===== config.mk =====
export PLATFORM = ihp-sg13g2
export DESIGN_NAME = multiplier_iterative
export DESIGN_NICKNAME = d
export VERILOG_FILES = /design/src/rtl/multiplier_pkg.sv /design/src/rtl/mul_block_unit.sv /design/src/rtl/multiplier_iterative.sv
export SDC_FILE = /design/constraint.sdc
export NUM_CORES = 2
export LEC_CHECK = 0
export BUFFER_PORTS_ARGS = -buffer_cell sg13g2_buf_1
export CAP_MARGIN = 5
export CORE_MARGIN = 20
export CORE_UTILIZATION = 65
export DETAILED_ROUTE_END_ITERATION = 12
export PLACE_DENSITY = 0.88
export SYNTH_ARGS = -nofsm -noshare
export SYNTH_HDL_FRONTEND = slang
export SYNTH_SLANG_ARGS = --single-unit

===== constraint.sdc =====
create_clock -name clk_i -period 11.54 [get_ports clk_i]
set_clock_uncertainty 0.15 [all_clocks]
set_input_delay 2.308 -clock clk_i [delete_from_list [all_inputs] [get_ports clk_i]]
set_output_delay 2.308 -clock clk_i [all_outputs]
set_load 0.01 [all_outputs]

===== src/rtl/multiplier_pkg.sv =====
// Shared defaults, derived constants and FSM state type for the iterative multiplier.
package multiplier_pkg;

    localparam int MUL_DATA_W  = 64;
    localparam int MUL_BLOCK_W = 16;
    localparam int MUL_LANES   = 4;

    localparam int MUL_NB   = MUL_DATA_W / MUL_BLOCK_W;
    localparam int MUL_NPP  = MUL_NB * MUL_NB;
    localparam int MUL_ITER = MUL_NPP / MUL_LANES;

    typedef enum logic [1:0] {
        IDLE = 2'd0,
        BUSY = 2'd1,
        DONE = 2'd2
    } mul_state_e;

endpackage


===== src/rtl/mul_block_unit.sv =====
// Combinational BLOCK_W x BLOCK_W -> 2*BLOCK_W unsigned block multiplier.
module mul_block_unit
    import multiplier_pkg::*;
#(
    parameter int BLOCK_W = MUL_BLOCK_W
) (
    input  logic [BLOCK_W-1:0]   a,
    input  logic [BLOCK_W-1:0]   b,
    output logic [2*BLOCK_W-1:0] p
);

    assign p = (2*BLOCK_W)'(a) * (2*BLOCK_W)'(b);

endmodule


===== src/rtl/multiplier_iterative.sv =====
// Iterative DATA_W x DATA_W multiplier: LANES block multipliers reused over ITER cycles.
// Optional macro MULT_ITER_OVERLAP_EN lets a new operand pair be accepted while a result retires.
module multiplier_iterative
    import multiplier_pkg::*;
#(
    parameter int DATA_W  = MUL_DATA_W,
    parameter int BLOCK_W = MUL_BLOCK_W,
    parameter int LANES   = MUL_LANES
) (
    input  logic                clk_i,
    input  logic                rst_i,
    input  logic                valid_i,
    output logic                ready_o,
    input  logic [DATA_W-1:0]   indata_a_i,
    input  logic [DATA_W-1:0]   indata_b_i,
    output logic                valid_o,
    input  logic                ready_i,
    output logic [2*DATA_W-1:0] outdata_r_o,
    output mul_state_e          dbg_state
);

    localparam int NB    = DATA_W / BLOCK_W;
    localparam int NPP   = NB * NB;
    localparam int ITER  = NPP / LANES;
    localparam int CNT_W = (ITER > 1) ? $clog2(ITER) : 1;
    localparam int PW    = 2 * DATA_W;

    mul_state_e       state, state_d;
    logic [DATA_W-1:0] a_q, b_q;
    logic [PW-1:0]     acc, acc_nxt, res, pp_sum;
    logic [CNT_W-1:0]  cnt;
    logic              accept, last;
    logic [PW-1:0]     lane_pp [LANES];

    // Handshake: a transfer happens on a rising edge where valid and ready are both high.
    // Producer side: valid_i/ready_o; consumer side: valid_o/ready_i.
    assign valid_o = (state == DONE);
`ifdef MULT_ITER_OVERLAP_EN
    // In DONE the slot frees as the result leaves, so ready_o follows ready_i combinationally.
    assign ready_o = (state == IDLE) || ((state == DONE) && ready_i);
`else
    assign ready_o = (state == IDLE);
`endif
    assign accept    = valid_i && ready_o;
    assign last      = (cnt == CNT_W'(ITER - 1));
    assign dbg_state = state;
    assign outdata_r_o = res;

    // Lane l handles partial product k = cnt*LANES + l; a block = k mod NB, b block = k div NB.
    for (genvar l = 0; l < LANES; l++) begin : g_lane
        logic [31:0]          k, a_idx, b_idx;
        logic [BLOCK_W-1:0]   blk_a, blk_b;
        logic [2*BLOCK_W-1:0] prod;

        assign k     = 32'(cnt) * 32'(LANES) + 32'(l);
        assign a_idx = k % 32'(NB);
        assign b_idx = k / 32'(NB);
        assign blk_a = BLOCK_W'(a_q >> (a_idx * 32'(BLOCK_W)));
        assign blk_b = BLOCK_W'(b_q >> (b_idx * 32'(BLOCK_W)));

        mul_block_unit #(.BLOCK_W(BLOCK_W)) u_blk (
            .a(blk_a),
            .b(blk_b),
            .p(prod)
        );

        assign lane_pp[l] = PW'(prod) << ((a_idx + b_idx) * 32'(BLOCK_W));
    end

    always_comb begin
        pp_sum = '0;
        for (int l = 0; l < LANES; l++) begin
            pp_sum = pp_sum + lane_pp[l];
        end
    end

    assign acc_nxt = acc + pp_sum;

    always_ff @(posedge clk_i or posedge rst_i) begin
        if (rst_i) begin
            state <= IDLE;
        end else begin
            state <= state_d;
        end
    end

    always_comb begin
        state_d = state;
        case (state)
            IDLE: if (valid_i) state_d = BUSY;
            BUSY: if (last) state_d = DONE;
            DONE: if (ready_i) state_d = accept ? BUSY : IDLE;
            default: state_d = IDLE;
        endcase
    end

    // The result register is separate from acc so the output holds while the next op accumulates.
    always_ff @(posedge clk_i or posedge rst_i) begin
        if (rst_i) begin
            a_q <= '0;
            b_q <= '0;
            acc <= '0;
            cnt <= '0;
            res <= '0;
        end else if (accept) begin
            a_q <= indata_a_i;
            b_q <= indata_b_i;
            acc <= '0;
            cnt <= '0;
        end else if (state == BUSY) begin
            acc <= acc_nxt;
            if (last) begin
                res <= acc_nxt;
            end else begin
                cnt <= cnt + CNT_W'(1);
            end
        end
    end

endmodule


===== ihp-sg13g2_excerpts/config.mk =====
# From ihp-sg13g2/config.mk (excerpt)
# The design's config.mk overrides what is set with ?=.
export DONT_USE_CELLS += \
sg13g2_lgcp_1 \
sg13g2_sighold \
sg13g2_slgcp_1 \
sg13g2_dfrbp_2
export MIN_ROUTING_LAYER    ?= Metal2
export MAX_ROUTING_LAYER    ?= Metal5

===== ihp-sg13g2_excerpts/tech.lef =====
# From ihp-sg13g2/lef/sg13g2_tech.lef (excerpt)
LAYER Metal1
  TYPE ROUTING ;
  DIRECTION HORIZONTAL ;
  PITCH 0.42 ;
  WIDTH 0.16 ;
END Metal1
LAYER Metal2
  TYPE ROUTING ;
  DIRECTION VERTICAL ;
  PITCH 0.48 ;
  WIDTH 0.20 ;
END Metal2
LAYER Metal3
  TYPE ROUTING ;
  DIRECTION HORIZONTAL ;
  PITCH 0.42 ;
  WIDTH 0.20 ;
END Metal3
LAYER Metal4
  TYPE ROUTING ;
  DIRECTION VERTICAL ;
  PITCH 0.48 ;
  WIDTH 0.20 ;
END Metal4
LAYER Metal5
  TYPE ROUTING ;
  DIRECTION HORIZONTAL ;
  PITCH 0.42 ;
  WIDTH 0.20 ;
END Metal5
# From ihp-sg13g2/lef/sg13g2_stdcell.lef (excerpt)
SITE CoreSite
  CLASS CORE ;
  SIZE 0.48 BY 3.78 ;
END CoreSite

===== ihp-sg13g2_excerpts/setRC.tcl =====
# From ihp-sg13g2/setRC.tcl (excerpt)
# Resistance in kohm and capacitance in pF, per um of wire. Final timing uses extracted values instead.
set_layer_rc -layer Metal2 -resistance 2.53519E-03 -capacitance 1.69121E-04
set_layer_rc -layer Metal3 -resistance 1.54329E-03 -capacitance 1.82832E-04
set_layer_rc -layer Metal4 -resistance 6.31424E-04 -capacitance 1.66454E-04
set_layer_rc -layer Metal5 -resistance 6.84051E-04 -capacitance 8.57431E-05
set_wire_rc -signal -resistance 2.07259E-03 -capacitance 1.73072E-04
set_wire_rc -clock -resistance 2.48603E-03 -capacitance 1.44812E-04

===== ihp-sg13g2_excerpts/cells.lib =====
/* An excerpt, not the whole library; the values are those that the flow read. Cells: for some kinds
   of gate, the type with the most total area after synthesis. It also covers part of the worst
   setup path after layout. Some of that path's arcs have their delay table, in full. The other
   tables are samples, cut to their first index points. Everything else is left out. */
/* ihp-sg13g2/lib/sg13g2_stdcell_typ_1p20V_25C.lib */
library (sg13g2_stdcell_typ_1p20V_25C) {
  delay_model : table_lookup;
  capacitive_load_unit (1,pf);
  leakage_power_unit : "1pW";
  time_unit : "1ns";
  voltage_unit : "1V";
  nom_temperature : 25;
  nom_voltage : 1.2;
  operating_conditions (sg13g2_stdcell_typ_1p20V_25C) {
    process : 1;
    temperature : 25;
    voltage : 1.2;
  }
  power_lut_template (POWER_7x7ds1) {
    variable_1 : input_transition_time;
    variable_2 : total_output_net_capacitance;
  }
  lu_table_template (TIMING_DELAY_7x7ds1) {
    variable_1 : input_net_transition;
    variable_2 : total_output_net_capacitance;
  }
  power_lut_template (passive_POWER_7x1ds1) {
    variable_1 : input_transition_time;
  }
  cell (sg13g2_buf_1) {
    area : 7.2576;
    cell_leakage_power : 110.317;
    pin (X) {
      direction : "output";
      function : "A";
      timing () {
        related_pin : "A";
        timing_sense : positive_unate;
        timing_type : combinational;
        cell_rise (TIMING_DELAY_7x7ds1) {
          index_1 ("0.0186, 0.0966, 0.174, 0.3294, 0.6408, 1.263, 2.5074");
          index_2 ("0.001, 0.0234, 0.039, 0.0648, 0.108, 0.18, 0.3");
          values ( \
            "0.0497009, 0.115315, 0.158891, 0.230819, 0.350969, 0.551218, 0.884669", \
            "0.0829743, 0.149228, 0.192875, 0.26469, 0.385024, 0.585176, 0.91895", \
            "0.103788, 0.170779, 0.214343, 0.286279, 0.406452, 0.606907, 0.940268", \
            "0.132908, 0.202704, 0.246186, 0.317797, 0.437829, 0.63809, 0.971759", \
            "0.172056, 0.249008, 0.292117, 0.363637, 0.483223, 0.683356, 1.01661", \
            "0.224761, 0.315172, 0.358203, 0.429152, 0.5489, 0.747993, 1.08054", \
            "0.295565, 0.406667, 0.45348, 0.525325, 0.64542, 0.845755, 1.1786" \
          );
        }
      }
    }
    pin (A) {
      direction : "input";
      capacitance : 0.00226339;
    }
  }
  cell (sg13g2_dfrbpq_1) {
    area : 48.9888;
    cell_leakage_power : 510.516;
    pin (Q) {
      direction : "output";
      function : "IQ";
    }
    pin (CLK) {
      direction : "input";
      capacitance : 0.00276968;
      internal_power () {
        rise_power (passive_POWER_7x1ds1) {
          index_1 ("0.0186, 0.0966");
          values ( \
            "0.0110468, 0.0106605" \
          );
        }
      }
    }
    pin (D) {
      direction : "input";
      capacitance : 0.00141962;
    }
    pin (RESET_B) {
      direction : "input";
      capacitance : 0.00508666;
    }
    ff (IQ,IQN) {
      clear : "RESET_B'";
      clocked_on : "CLK";
      next_state : "D";
    }
  }
  cell (sg13g2_nand2_1) {
    area : 7.2576;
    cell_leakage_power : 81.2456;
    pin (Y) {
      direction : "output";
      function : "!(A*B)";
    }
    pin (A) {
      direction : "input";
      capacitance : 0.00288593;
    }
    pin (B) {
      direction : "input";
      capacitance : 0.00297812;
    }
  }
  cell (sg13g2_o21ai_1) {
    area : 9.072;
    cell_leakage_power : 126.64;
    pin (Y) {
      direction : "output";
      function : "!((A1+A2)*B1)";
      timing () {
        related_pin : "A1";
        timing_sense : negative_unate;
        timing_type : combinational;
        cell_rise (TIMING_DELAY_7x7ds1) {
          index_1 ("0.0186, 0.0966, 0.174, 0.3294, 0.6408, 1.263, 2.5074");
          index_2 ("0.001, 0.0234, 0.039, 0.0648, 0.108, 0.18, 0.3");
          values ( \
            "0.0668415, 0.223627, 0.330984, 0.508018, 0.804765, 1.29807, 2.12143", \
            "0.0953483, 0.256032, 0.363672, 0.540956, 0.837477, 1.33134, 2.15476", \
            "0.113884, 0.283765, 0.391799, 0.569293, 0.86581, 1.36012, 2.18272", \
            "0.14018, 0.334521, 0.447091, 0.626565, 0.923634, 1.41808, 2.24234", \
            "0.177062, 0.419033, 0.545726, 0.737104, 1.04045, 1.5361, 2.35958", \
            "0.230108, 0.545586, 0.69841, 0.92049, 1.25197, 1.76604, 2.59242", \
            "0.311662, 0.729801, 0.929623, 1.20332, 1.59581, 2.17108, 3.04503" \
          );
        }
      }
    }
    pin (A1) {
      direction : "input";
      capacitance : 0.00337155;
    }
    pin (A2) {
      direction : "input";
      capacitance : 0.0033406;
    }
    pin (B1) {
      direction : "input";
      capacitance : 0.00320963;
    }
  }
  cell (sg13g2_xnor2_1) {
    area : 14.5152;
    cell_leakage_power : 194.767;
    pin (Y) {
      direction : "output";
      function : "!(A^B)";
      internal_power () {
        related_pin : "B";
        rise_power (POWER_7x7ds1) {
          index_1 ("0.0186, 0.0966, 0.174");
          index_2 ("0.001, 0.0234");
          values ( \
            "0.00795466, 0.0079216", \
            "0.00761747, 0.00777512", \
            "0.00762305, 0.00778906" \
          );
        }
      }
    }
    pin (A) {
      direction : "input";
      capacitance : 0.00562179;
    }
    pin (B) {
      direction : "input";
      capacitance : 0.00508831;
    }
  }
}

* Yosys cells after proc, flatten, opt, wreduce, memory -nomap -nowiden
Cells that the tools add are included.
Word-level totals: register bits after elaboration 388, bits in latches 0, RAM bits 0, ROM bits 0, bits of input ports 132, output and inout port bits 132, word-level logic and storage cells 56, memories kept 0
Cells by class: add/subtract/negate cells 11, $mul 4, divide/modulo/power cells 0, $lt $le $gt $ge 0, eq/ne operators 7, shift operators 11, multiplexer cells 10, bitwise operators 1, reductions and logical operators 6
Operators by type and width (number):
- $add A128 B128 Y128 | 4
- $shl A32 B8 Y128 | 3
- $mux W128 | 2
- $shr A64 B6 Y16 | 4
- $shr A64 B7 Y16 | 3
- $mul A16 B16 Y32 | 4
- $shl A32 B6 Y128 | 1
- $add A2 B3 Y4 | 3
- $mux W2 | 6
- $add A4 B2 Y5 const B | 2
- $ne A2 B2 Y1 const B | 3
- $pmux W2 S3 | 1
- $reduce_and A3 Y1 | 2
- $add A4 B1 Y5 const B | 1
- $eq A2 B2 Y1 const B | 2
- $add A2 B1 Y2 const B | 1
- $eq A2 B1 Y1 const B | 1
- $logic_not A2 Y1 | 1
- $ne A2 B1 Y1 const B | 1
- $reduce_and A2 Y1 | 1
- $reduce_bool A2 Y1 | 1
- $logic_and A1 B1 Y1 | 1
- $mux W1 | 1
- $not A1 Y1 | 1

* Logic depth before layout (Yosys ltp)
depth after elaboration 10, depth in mapped cells 74, gate-level depth less buffers 49

* By module
From an unflattened synthesis, not the netlist that was laid out.
Second synthesis, totals: cells, all modules 13698, area total of the unflattened synthesis 153761.7 um^2
By module, submodules not included:
- mul_block_unit | times used 4, cells an instance 2046, area an instance 20536.0 um^2
- multiplier_iterative | times used 1, cells an instance 5514, area an instance 71617.7 um^2

* Worst setup path after synthesis
No wires, ideal clock.
path kind reg-to-reg, start point register cnt[1], end point register acc[124], setup time 0.118 ns, arrival 7.220 ns, required time 11.272 ns, slack 4.052 ns, stages on the path, launching flop included 70, path buffers 20, period minus slack after synthesis 7.488 ns, cells stage by stage dfrbpq_1 -> buf_8 -> buf_16 -> mux2_1 -> buf_8 -> a22oi_1 -> buf_1 -> xor2_1 -> xor2_1 -> buf_4 -> xnor2_1 -> xnor2_1 -> mux2_1 -> buf_4 -> a21o_1 -> buf_2 -> a21o_1 -> buf_2 -> (+34 left out) -> a21oi_2 -> o21ai_1 -> a21oi_1 -> o21ai_1 -> buf_2 -> a221oi_1 -> buf_2 -> o21ai_1 -> a21o_1 -> a21o_1 -> buf_2 -> nand4_1 -> and4_1 -> o21ai_1 -> a21oi_1 -> xnor2_1 -> a22oi_1 -> inv_1
On the way: word-level cells in the longest chain between the ends 10, elaborated cells on any way between the ends 24
Ends and longest elaborated chain:
- from (decl) | line multiplier_iterative.sv:31 | logic [CNT_W-1:0] cnt;
- from (signal assigned) | line multiplier_iterative.sv:115 | cnt <= cnt + CNT_W'(1);
- $add A4 B1 Y5 | line multiplier_iterative.sv:55 | assign k = 32'(cnt) * 32'(LANES) + 32'(l);
- $shr A64 B7 Y16 | line multiplier_iterative.sv:59 | assign blk_b = BLOCK_W'(b_q >> (b_idx * 32'(BLOCK_W)));
- $mul A16 B16 Y32 | line mul_block_unit.sv:12 | assign p = (2*BLOCK_W)'(a) * (2*BLOCK_W)'(b);
- $shl A32 B8 Y128 | line multiplier_iterative.sv:67 | assign lane_pp[l] = PW'(prod) << ((a_idx + b_idx) * 32'(BLOCK_W));
- $add A128 B128 Y128 (2 in a row) | line multiplier_iterative.sv:73 | pp_sum = pp_sum + lane_pp[l];
- $add A128 B128 Y128 * | line multiplier_iterative.sv:73
- $add A128 B128 Y128 * | line multiplier_iterative.sv:77 | assign acc_nxt = acc + pp_sum;
- $mux W128 * | line multiplier_iterative.sv:110 | end else if (state == BUSY) begin
- $mux W128 * | line multiplier_iterative.sv:105 | end else if (accept) begin
- to (signal assigned) | line multiplier_iterative.sv:111 | acc <= acc_nxt;
- to (decl) | line multiplier_iterative.sv:30 | logic [PW-1:0] acc, acc_nxt, res, pp_sum;
Mark *: on every way between the ends. The rest lies on a longest branch, timed or not. The select of a mux whose other input is x is not followed. A chain may end at the register's enable or synchronous reset.

* Final worst setup path
start point register cnt[1], end point register res[115] (netlist: outdata_r_o[115])
On the way: word-level cells in the longest chain between the ends 8, elaborated cells on any way between the ends 24
Ends and longest elaborated chain:
- $add A4 B1 Y5 | line multiplier_iterative.sv:55
- $shr A64 B7 Y16 | line multiplier_iterative.sv:59
- $mul A16 B16 Y32 | line mul_block_unit.sv:12
- $shl A32 B8 Y128 | line multiplier_iterative.sv:67
- $add A128 B128 Y128 (3 in a row) | line multiplier_iterative.sv:73
- $add A128 B128 Y128 | line multiplier_iterative.sv:77
- to (signal assigned) | line multiplier_iterative.sv:113 | res <= acc_nxt;
- to (decl) | line multiplier_iterative.sv:30
Parallel ways exist; a longest one is shown, timed or not.

* Use of the excerpt's cells after synthesis
Instances and area:
- xnor2_1 | number 1600, area of all instances 23224.3 um^2
- dfrbpq_1 | number 388, area of all instances 19007.7 um^2
- nand2_1 | number 2033, area of all instances 14754.7 um^2
- o21ai_1 | number 1551, area of all instances 14070.7 um^2
- buf_1 | number 1693, area of all instances 12287.1 um^2
- other types (40) | number 9729, area of all instances 104947.0 um^2
- all cells | number 16994, area of all instances 188291.5 um^2

* Cell delays on the worst setup path of the routed design
With extracted wires. A load is pins plus wire; the timer also models wire resistance, so a delay can differ from the table's value at that load.
Start of the path: path kind reg-to-reg, clock arrival at the launching flip-flop 0.3358 ns
Arcs:
- dfrbpq_1 | arc CLK->Q, transitions rise->rise, wire delay to the input 0.0000 ns, input slew 0.0273 ns, fanout 7, load capacitance 0.0407 pF, arc delay 0.2736 ns
- buf_1 | arc A->X, transitions rise->rise, wire delay to the input 0.0003 ns, input slew 0.1698 ns, fanout 7, load capacitance 0.0353 pF, arc delay 0.2027 ns
- buf_1 | arc A->X, transitions rise->rise, wire delay to the input 0.0004 ns, input slew 0.1499 ns, fanout 8, load capacitance 0.0456 pF, arc delay 0.2259 ns
- buf_1 | arc A->X, transitions rise->rise, wire delay to the input 0.0002 ns, input slew 0.1907 ns, fanout 8, load capacitance 0.0525 pF, arc delay 0.2549 ns
- mux2_1 | arc S->X, transitions rise->fall, wire delay to the input 0.0007 ns, input slew 0.2184 ns, fanout 4, load capacitance 0.0193 pF, arc delay 0.2556 ns
- buf_1 | arc A->X, transitions fall->fall, wire delay to the input 0.0002 ns, input slew 0.0846 ns, fanout 8, load capacitance 0.0547 pF, arc delay 0.2058 ns
- a22oi_1 | arc A1->Y, transitions fall->rise, wire delay to the input 0.0006 ns, input slew 0.1735 ns, fanout 3, load capacitance 0.0264 pF, arc delay 0.2635 ns
- xor2_1 | arc B->X, transitions rise->rise, wire delay to the input 0.0010 ns, input slew 0.2498 ns, fanout 2, load capacitance 0.0126 pF, arc delay 0.2107 ns
- xor2_1 | arc B->X, transitions rise->rise, wire delay to the input 0.0001 ns, input slew 0.1408 ns, fanout 8, load capacitance 0.0395 pF, arc delay 0.3414 ns
- xnor2_1 | arc B->Y, transitions rise->rise, wire delay to the input 0.0004 ns, input slew 0.3448 ns, fanout 2, load capacitance 0.0132 pF, arc delay 0.2260 ns
- xor2_1 | arc B->X, transitions rise->rise, wire delay to the input 0.0002 ns, input slew 0.1833 ns, fanout 6, load capacitance 0.0305 pF, arc delay 0.3007 ns
- mux2_2 | arc S->X, transitions rise->rise, wire delay to the input 0.0004 ns, input slew 0.2819 ns, fanout 3, load capacitance 0.0131 pF, arc delay 0.2017 ns
- (+29 left out)
- o21ai_1 | arc A1->Y, transitions fall->rise, wire delay to the input 0.0002 ns, input slew 0.0980 ns, fanout 1, load capacitance 0.0104 pF, arc delay 0.1635 ns
- a21oi_2 | arc A2->Y, transitions rise->fall, wire delay to the input 0.0002 ns, input slew 0.1498 ns, fanout 2, load capacitance 0.0154 pF, arc delay 0.1175 ns
- o21ai_1 | arc A1->Y, transitions fall->rise, wire delay to the input 0.0002 ns, input slew 0.0742 ns, fanout 1, load capacitance 0.0095 pF, arc delay 0.1475 ns
- a21oi_2 | arc A2->Y, transitions rise->fall, wire delay to the input 0.0001 ns, input slew 0.1270 ns, fanout 3, load capacitance 0.0168 pF, arc delay 0.1144 ns
- nand2b_1 | arc A_N->Y, transitions fall->fall, wire delay to the input 0.0003 ns, input slew 0.0853 ns, fanout 2, load capacitance 0.0136 pF, arc delay 0.1444 ns
- a21oi_1 | arc A2->Y, transitions fall->rise, wire delay to the input 0.0001 ns, input slew 0.0980 ns, fanout 1, load capacitance 0.0090 pF, arc delay 0.1319 ns
- or2_2 | arc B->X, transitions rise->rise, wire delay to the input 0.0002 ns, input slew 0.1029 ns, fanout 2, load capacitance 0.0124 pF, arc delay 0.1224 ns
- a21oi_1 | arc A1->Y, transitions rise->fall, wire delay to the input 0.0002 ns, input slew 0.0403 ns, fanout 1, load capacitance 0.0044 pF, arc delay 0.0627 ns
- o21ai_1 | arc A2->Y, transitions fall->rise, wire delay to the input 0.0000 ns, input slew 0.0539 ns, fanout 2, load capacitance 0.0197 pF, arc delay 0.2060 ns
- a22oi_1 | arc B2->Y, transitions rise->fall, wire delay to the input 0.0003 ns, input slew 0.2247 ns, fanout 1, load capacitance 0.0061 pF, arc delay 0.1131 ns
- xnor2_1 | arc B->Y, transitions fall->fall, wire delay to the input 0.0001 ns, input slew 0.0970 ns, fanout 2, load capacitance 0.0103 pF, arc delay 0.1428 ns
- o21ai_1 | arc A1->Y, transitions fall->rise, wire delay to the input 0.0001 ns, input slew 0.0896 ns, fanout 1, load capacitance 0.0047 pF, arc delay 0.1194 ns
End of the path: arrival 11.0057 ns, required time 11.5808 ns, slack 0.5751 ns

==> out/results.tsv <==
metric	value	unit
status	finished, final reports clean	
Slew HR	61.2	%
CP max FO	8	
row count	141	
CTS Buffer Depth	3	
number of global-route vias before repair	103000	
FF+latch count, synth	388	
CTS tree	done	
commonest non-fill, non-tap cell in the layout	nand2_1	
P&R area growth vs syn	-8.45	%
die height	578	um
commonest cells after routing, fill and taps aside	2033 x nand2_1, 1600 x xnor2_1, 1551 x o21ai_1	
design area	172000	um2
Max Clk Rate	0.0912	GHz
initial antenna violation count	0	
slew at the pin closest to its max-slew limit	0.974	ns
number of H-tree levels	3	
Taps Inserted	0	
crit-path most repeated cell	o21ai_1	
post-synthesis cell type count	45	
IO Count	264	
CP Capture Type	flop	
CTS sink cnt	388	
routed wire length on Metal3	224000	um
Mean Syn Cell Area	11.1	um2
wire per inst	32.1	um
root buf cell	buf_16	
Core Region	287000	um2
first-pass GRT wire length	719000	um
RSZ-0062 raised after global routing	no	
max_cap viols	0	
Slew Viols, Final	0	
Worst Hold Class	flop to flop	
GPL Wtd Cong	0.677	
syn_nets	17100	
synth warn	1	
Worst path slowest cell	xnor2_1	
WP data required	11.58	ns
critical path class	flop to flop	
DR iter-0 viols	11800	
Port Buffers	263	
Reg2Reg Setup Slack	0.58	ns
Final ANT Viol Nets	0	
Total GRT Usage	18.0	%
Metal2 Routed Length	182000	um
chip width	578	um
Clock transition at path regs	0.03	ns
Synth area leaders	xnor2_1 12%, dfrbpq_1 10%, nand2_1 7.8%	
Nets	15500	
TritonCTS buffer count	58	
pins over their fanout limit	0	
post-synth top area share	12.3	%
drt total wl	492000	um
final worst-path cycle share	95.0	%
Diodes inserted	0	
post-synth top area cell	xnor2_1	
final setup violation count	0	
Final Critical Period	10.96	ns
vias per inst	7.44	
Synth Flop Type	dfrbpq_1	
placed cell area	169000	um2
Cell Area, Synth	188000	um2
largest net degree at the start of global routing	9	
Starting Density	65.7	%
global route overflow	0	
Mapped Cells	17000	
first-pass iteration count of the detailed router	6	
CP max stage delay	0.47	ns
Skew-Pair Late Insertion Delay	0.35	ns
Final HPWL DP	416000	um
drt drc	0	
routed vias	114000	
Setup crit start kind	flop	
Metal4 routed WL	72300	um
share of layout cells above drive strength 1	1.21	%
crit path DAT	11.01	ns
post-route setup TNS	0	ns
die area	334000	um2
sequential element share of the synthesized area	10.1	%
Final Hold Vio Count	0	
fillcell total	16400	
[metal layers]
| layer | vias up | share of wire (%) | GRT usage, % |
|---|---|---|---|
| Metal5 | - | 2.7 | 1.12 |
| Metal4 | 907 | 15 | 4.05 |
| Metal3 | 8564 | 46 | 30.6 |
| Metal2 | 51400 | 37 | 36.8 |
| Metal1 | 53300 | - | - |
[cell families after synthesis]
kind of cell	share of synthesized area, %
and+or+nand+nor	29.2
AOI/OAI and AO/OA	23.2
muxes	3.76
xor gates and xnor gates	18.0
buffers and inverters	15.7
DFF	10.1
[timing repair]
action | in CTS | in global routing
setup endpoints to repair | 0 | 6
gates resized for setup | 0 | 0
setup buffers | 0 | 8
hold buffers | 0 | 0
[per-stage QoR]
step	utilization, %	worst slack (ns)	hold WS, ns	std cells
2_1_floorplan	-	2.35	0.113	17000
3_3_place_gp	59.1	1.16	0.120	15300
3_5_place_dp	59.1	0.902	0.126	15300
4_1_cts	60.1	0.826	0.133	15300
5_1_grt	60.1	0.00674	0.137	15400
6_report	60.1	0.575	0.128	15400
[path summary, 6_finish.rpt]
kind	startpoint	to	cells past startpoint
worst max-delay path	cnt[1]	outdata_r_o[115]	52
worst min-delay path	outdata_r_o[24]	outdata_r_o[24]	2
worst max register to register	cnt[1]	outdata_r_o[115]	52
worst min register to register	outdata_r_o[24]	outdata_r_o[24]	2
max in group asynchronous	rst_i	outdata_r_o[12]	9
min in group asynchronous	rst_i	a_q[53]	3
[cell usage after synthesis, types with 74 or more instances]
| cell type | n |
|---|---|
| mux2_1 | 341 |
| and4_1 | 96 |
| buf_1 | 1693 |
| xor2_1 | 740 |
| or3_1 | 143 |
| o21ai_1 | 1551 |
| a221oi_1 | 290 |
| buf_2 | 650 |
| and2_1 | 544 |
| nor4_1 | 94 |
| nor2b_1 | 290 |
| nand4_1 | 257 |
| inv_1 | 484 |
| nand2b_1 | 290 |
| or2_1 | 369 |
| buf_8 | 163 |
| a22oi_1 | 808 |
| nand2_1 | 2033 |
| dfrbpq_1 | 388 |
| a21oi_1 | 997 |
| xnor2_1 | 1600 |
| a21o_1 | 544 |
| nor2_1 | 1161 |
| and3_1 | 148 |
| buf_4 | 283 |
| nand3_1 | 460 |
| nor3_1 | 307 |
| nand3b_1 | 74 |
[worst max-delay path: cells and delay by family, from the launching register on]
| kind | cells | cell delay (ns) |
|---|---|---|
| buffers and inverters | 5 | 1.02 |
| muxes | 3 | 0.71 |
| AOI/OAI and AO/OA | 25 | 4.44 |
| DFF | 1 | 0.27 |
| and+or+nand+nor | 10 | 1.82 |
| xor gates and xnor gates | 9 | 2.39 |
[state kept, by name, indices dropped and copies added (netlist names)]
signal,flops
a_q,64
b_q,64
dbg_state,2
cnt,2
outdata_r_o,128
acc,128
[cell type report]
cell class / instances / area [um2] / share of cell area, %
Clock buffer: 66 / 2970 / 1.72
Clock inverter: 1 / 5.44 / 0.00316
Inverter: 487 / 2660 / 1.54
Multi-Input combinational cell: 13300 / 140000 / 81.1
Sequential cell: 388 / 19000 / 11.0
Timing Repair Buffer: 1098 / 8000 / 4.64
Power is left out: the tool's default activity adds up to more than one toggle a clock period on the data nets, which glitch-free logic cannot reach.
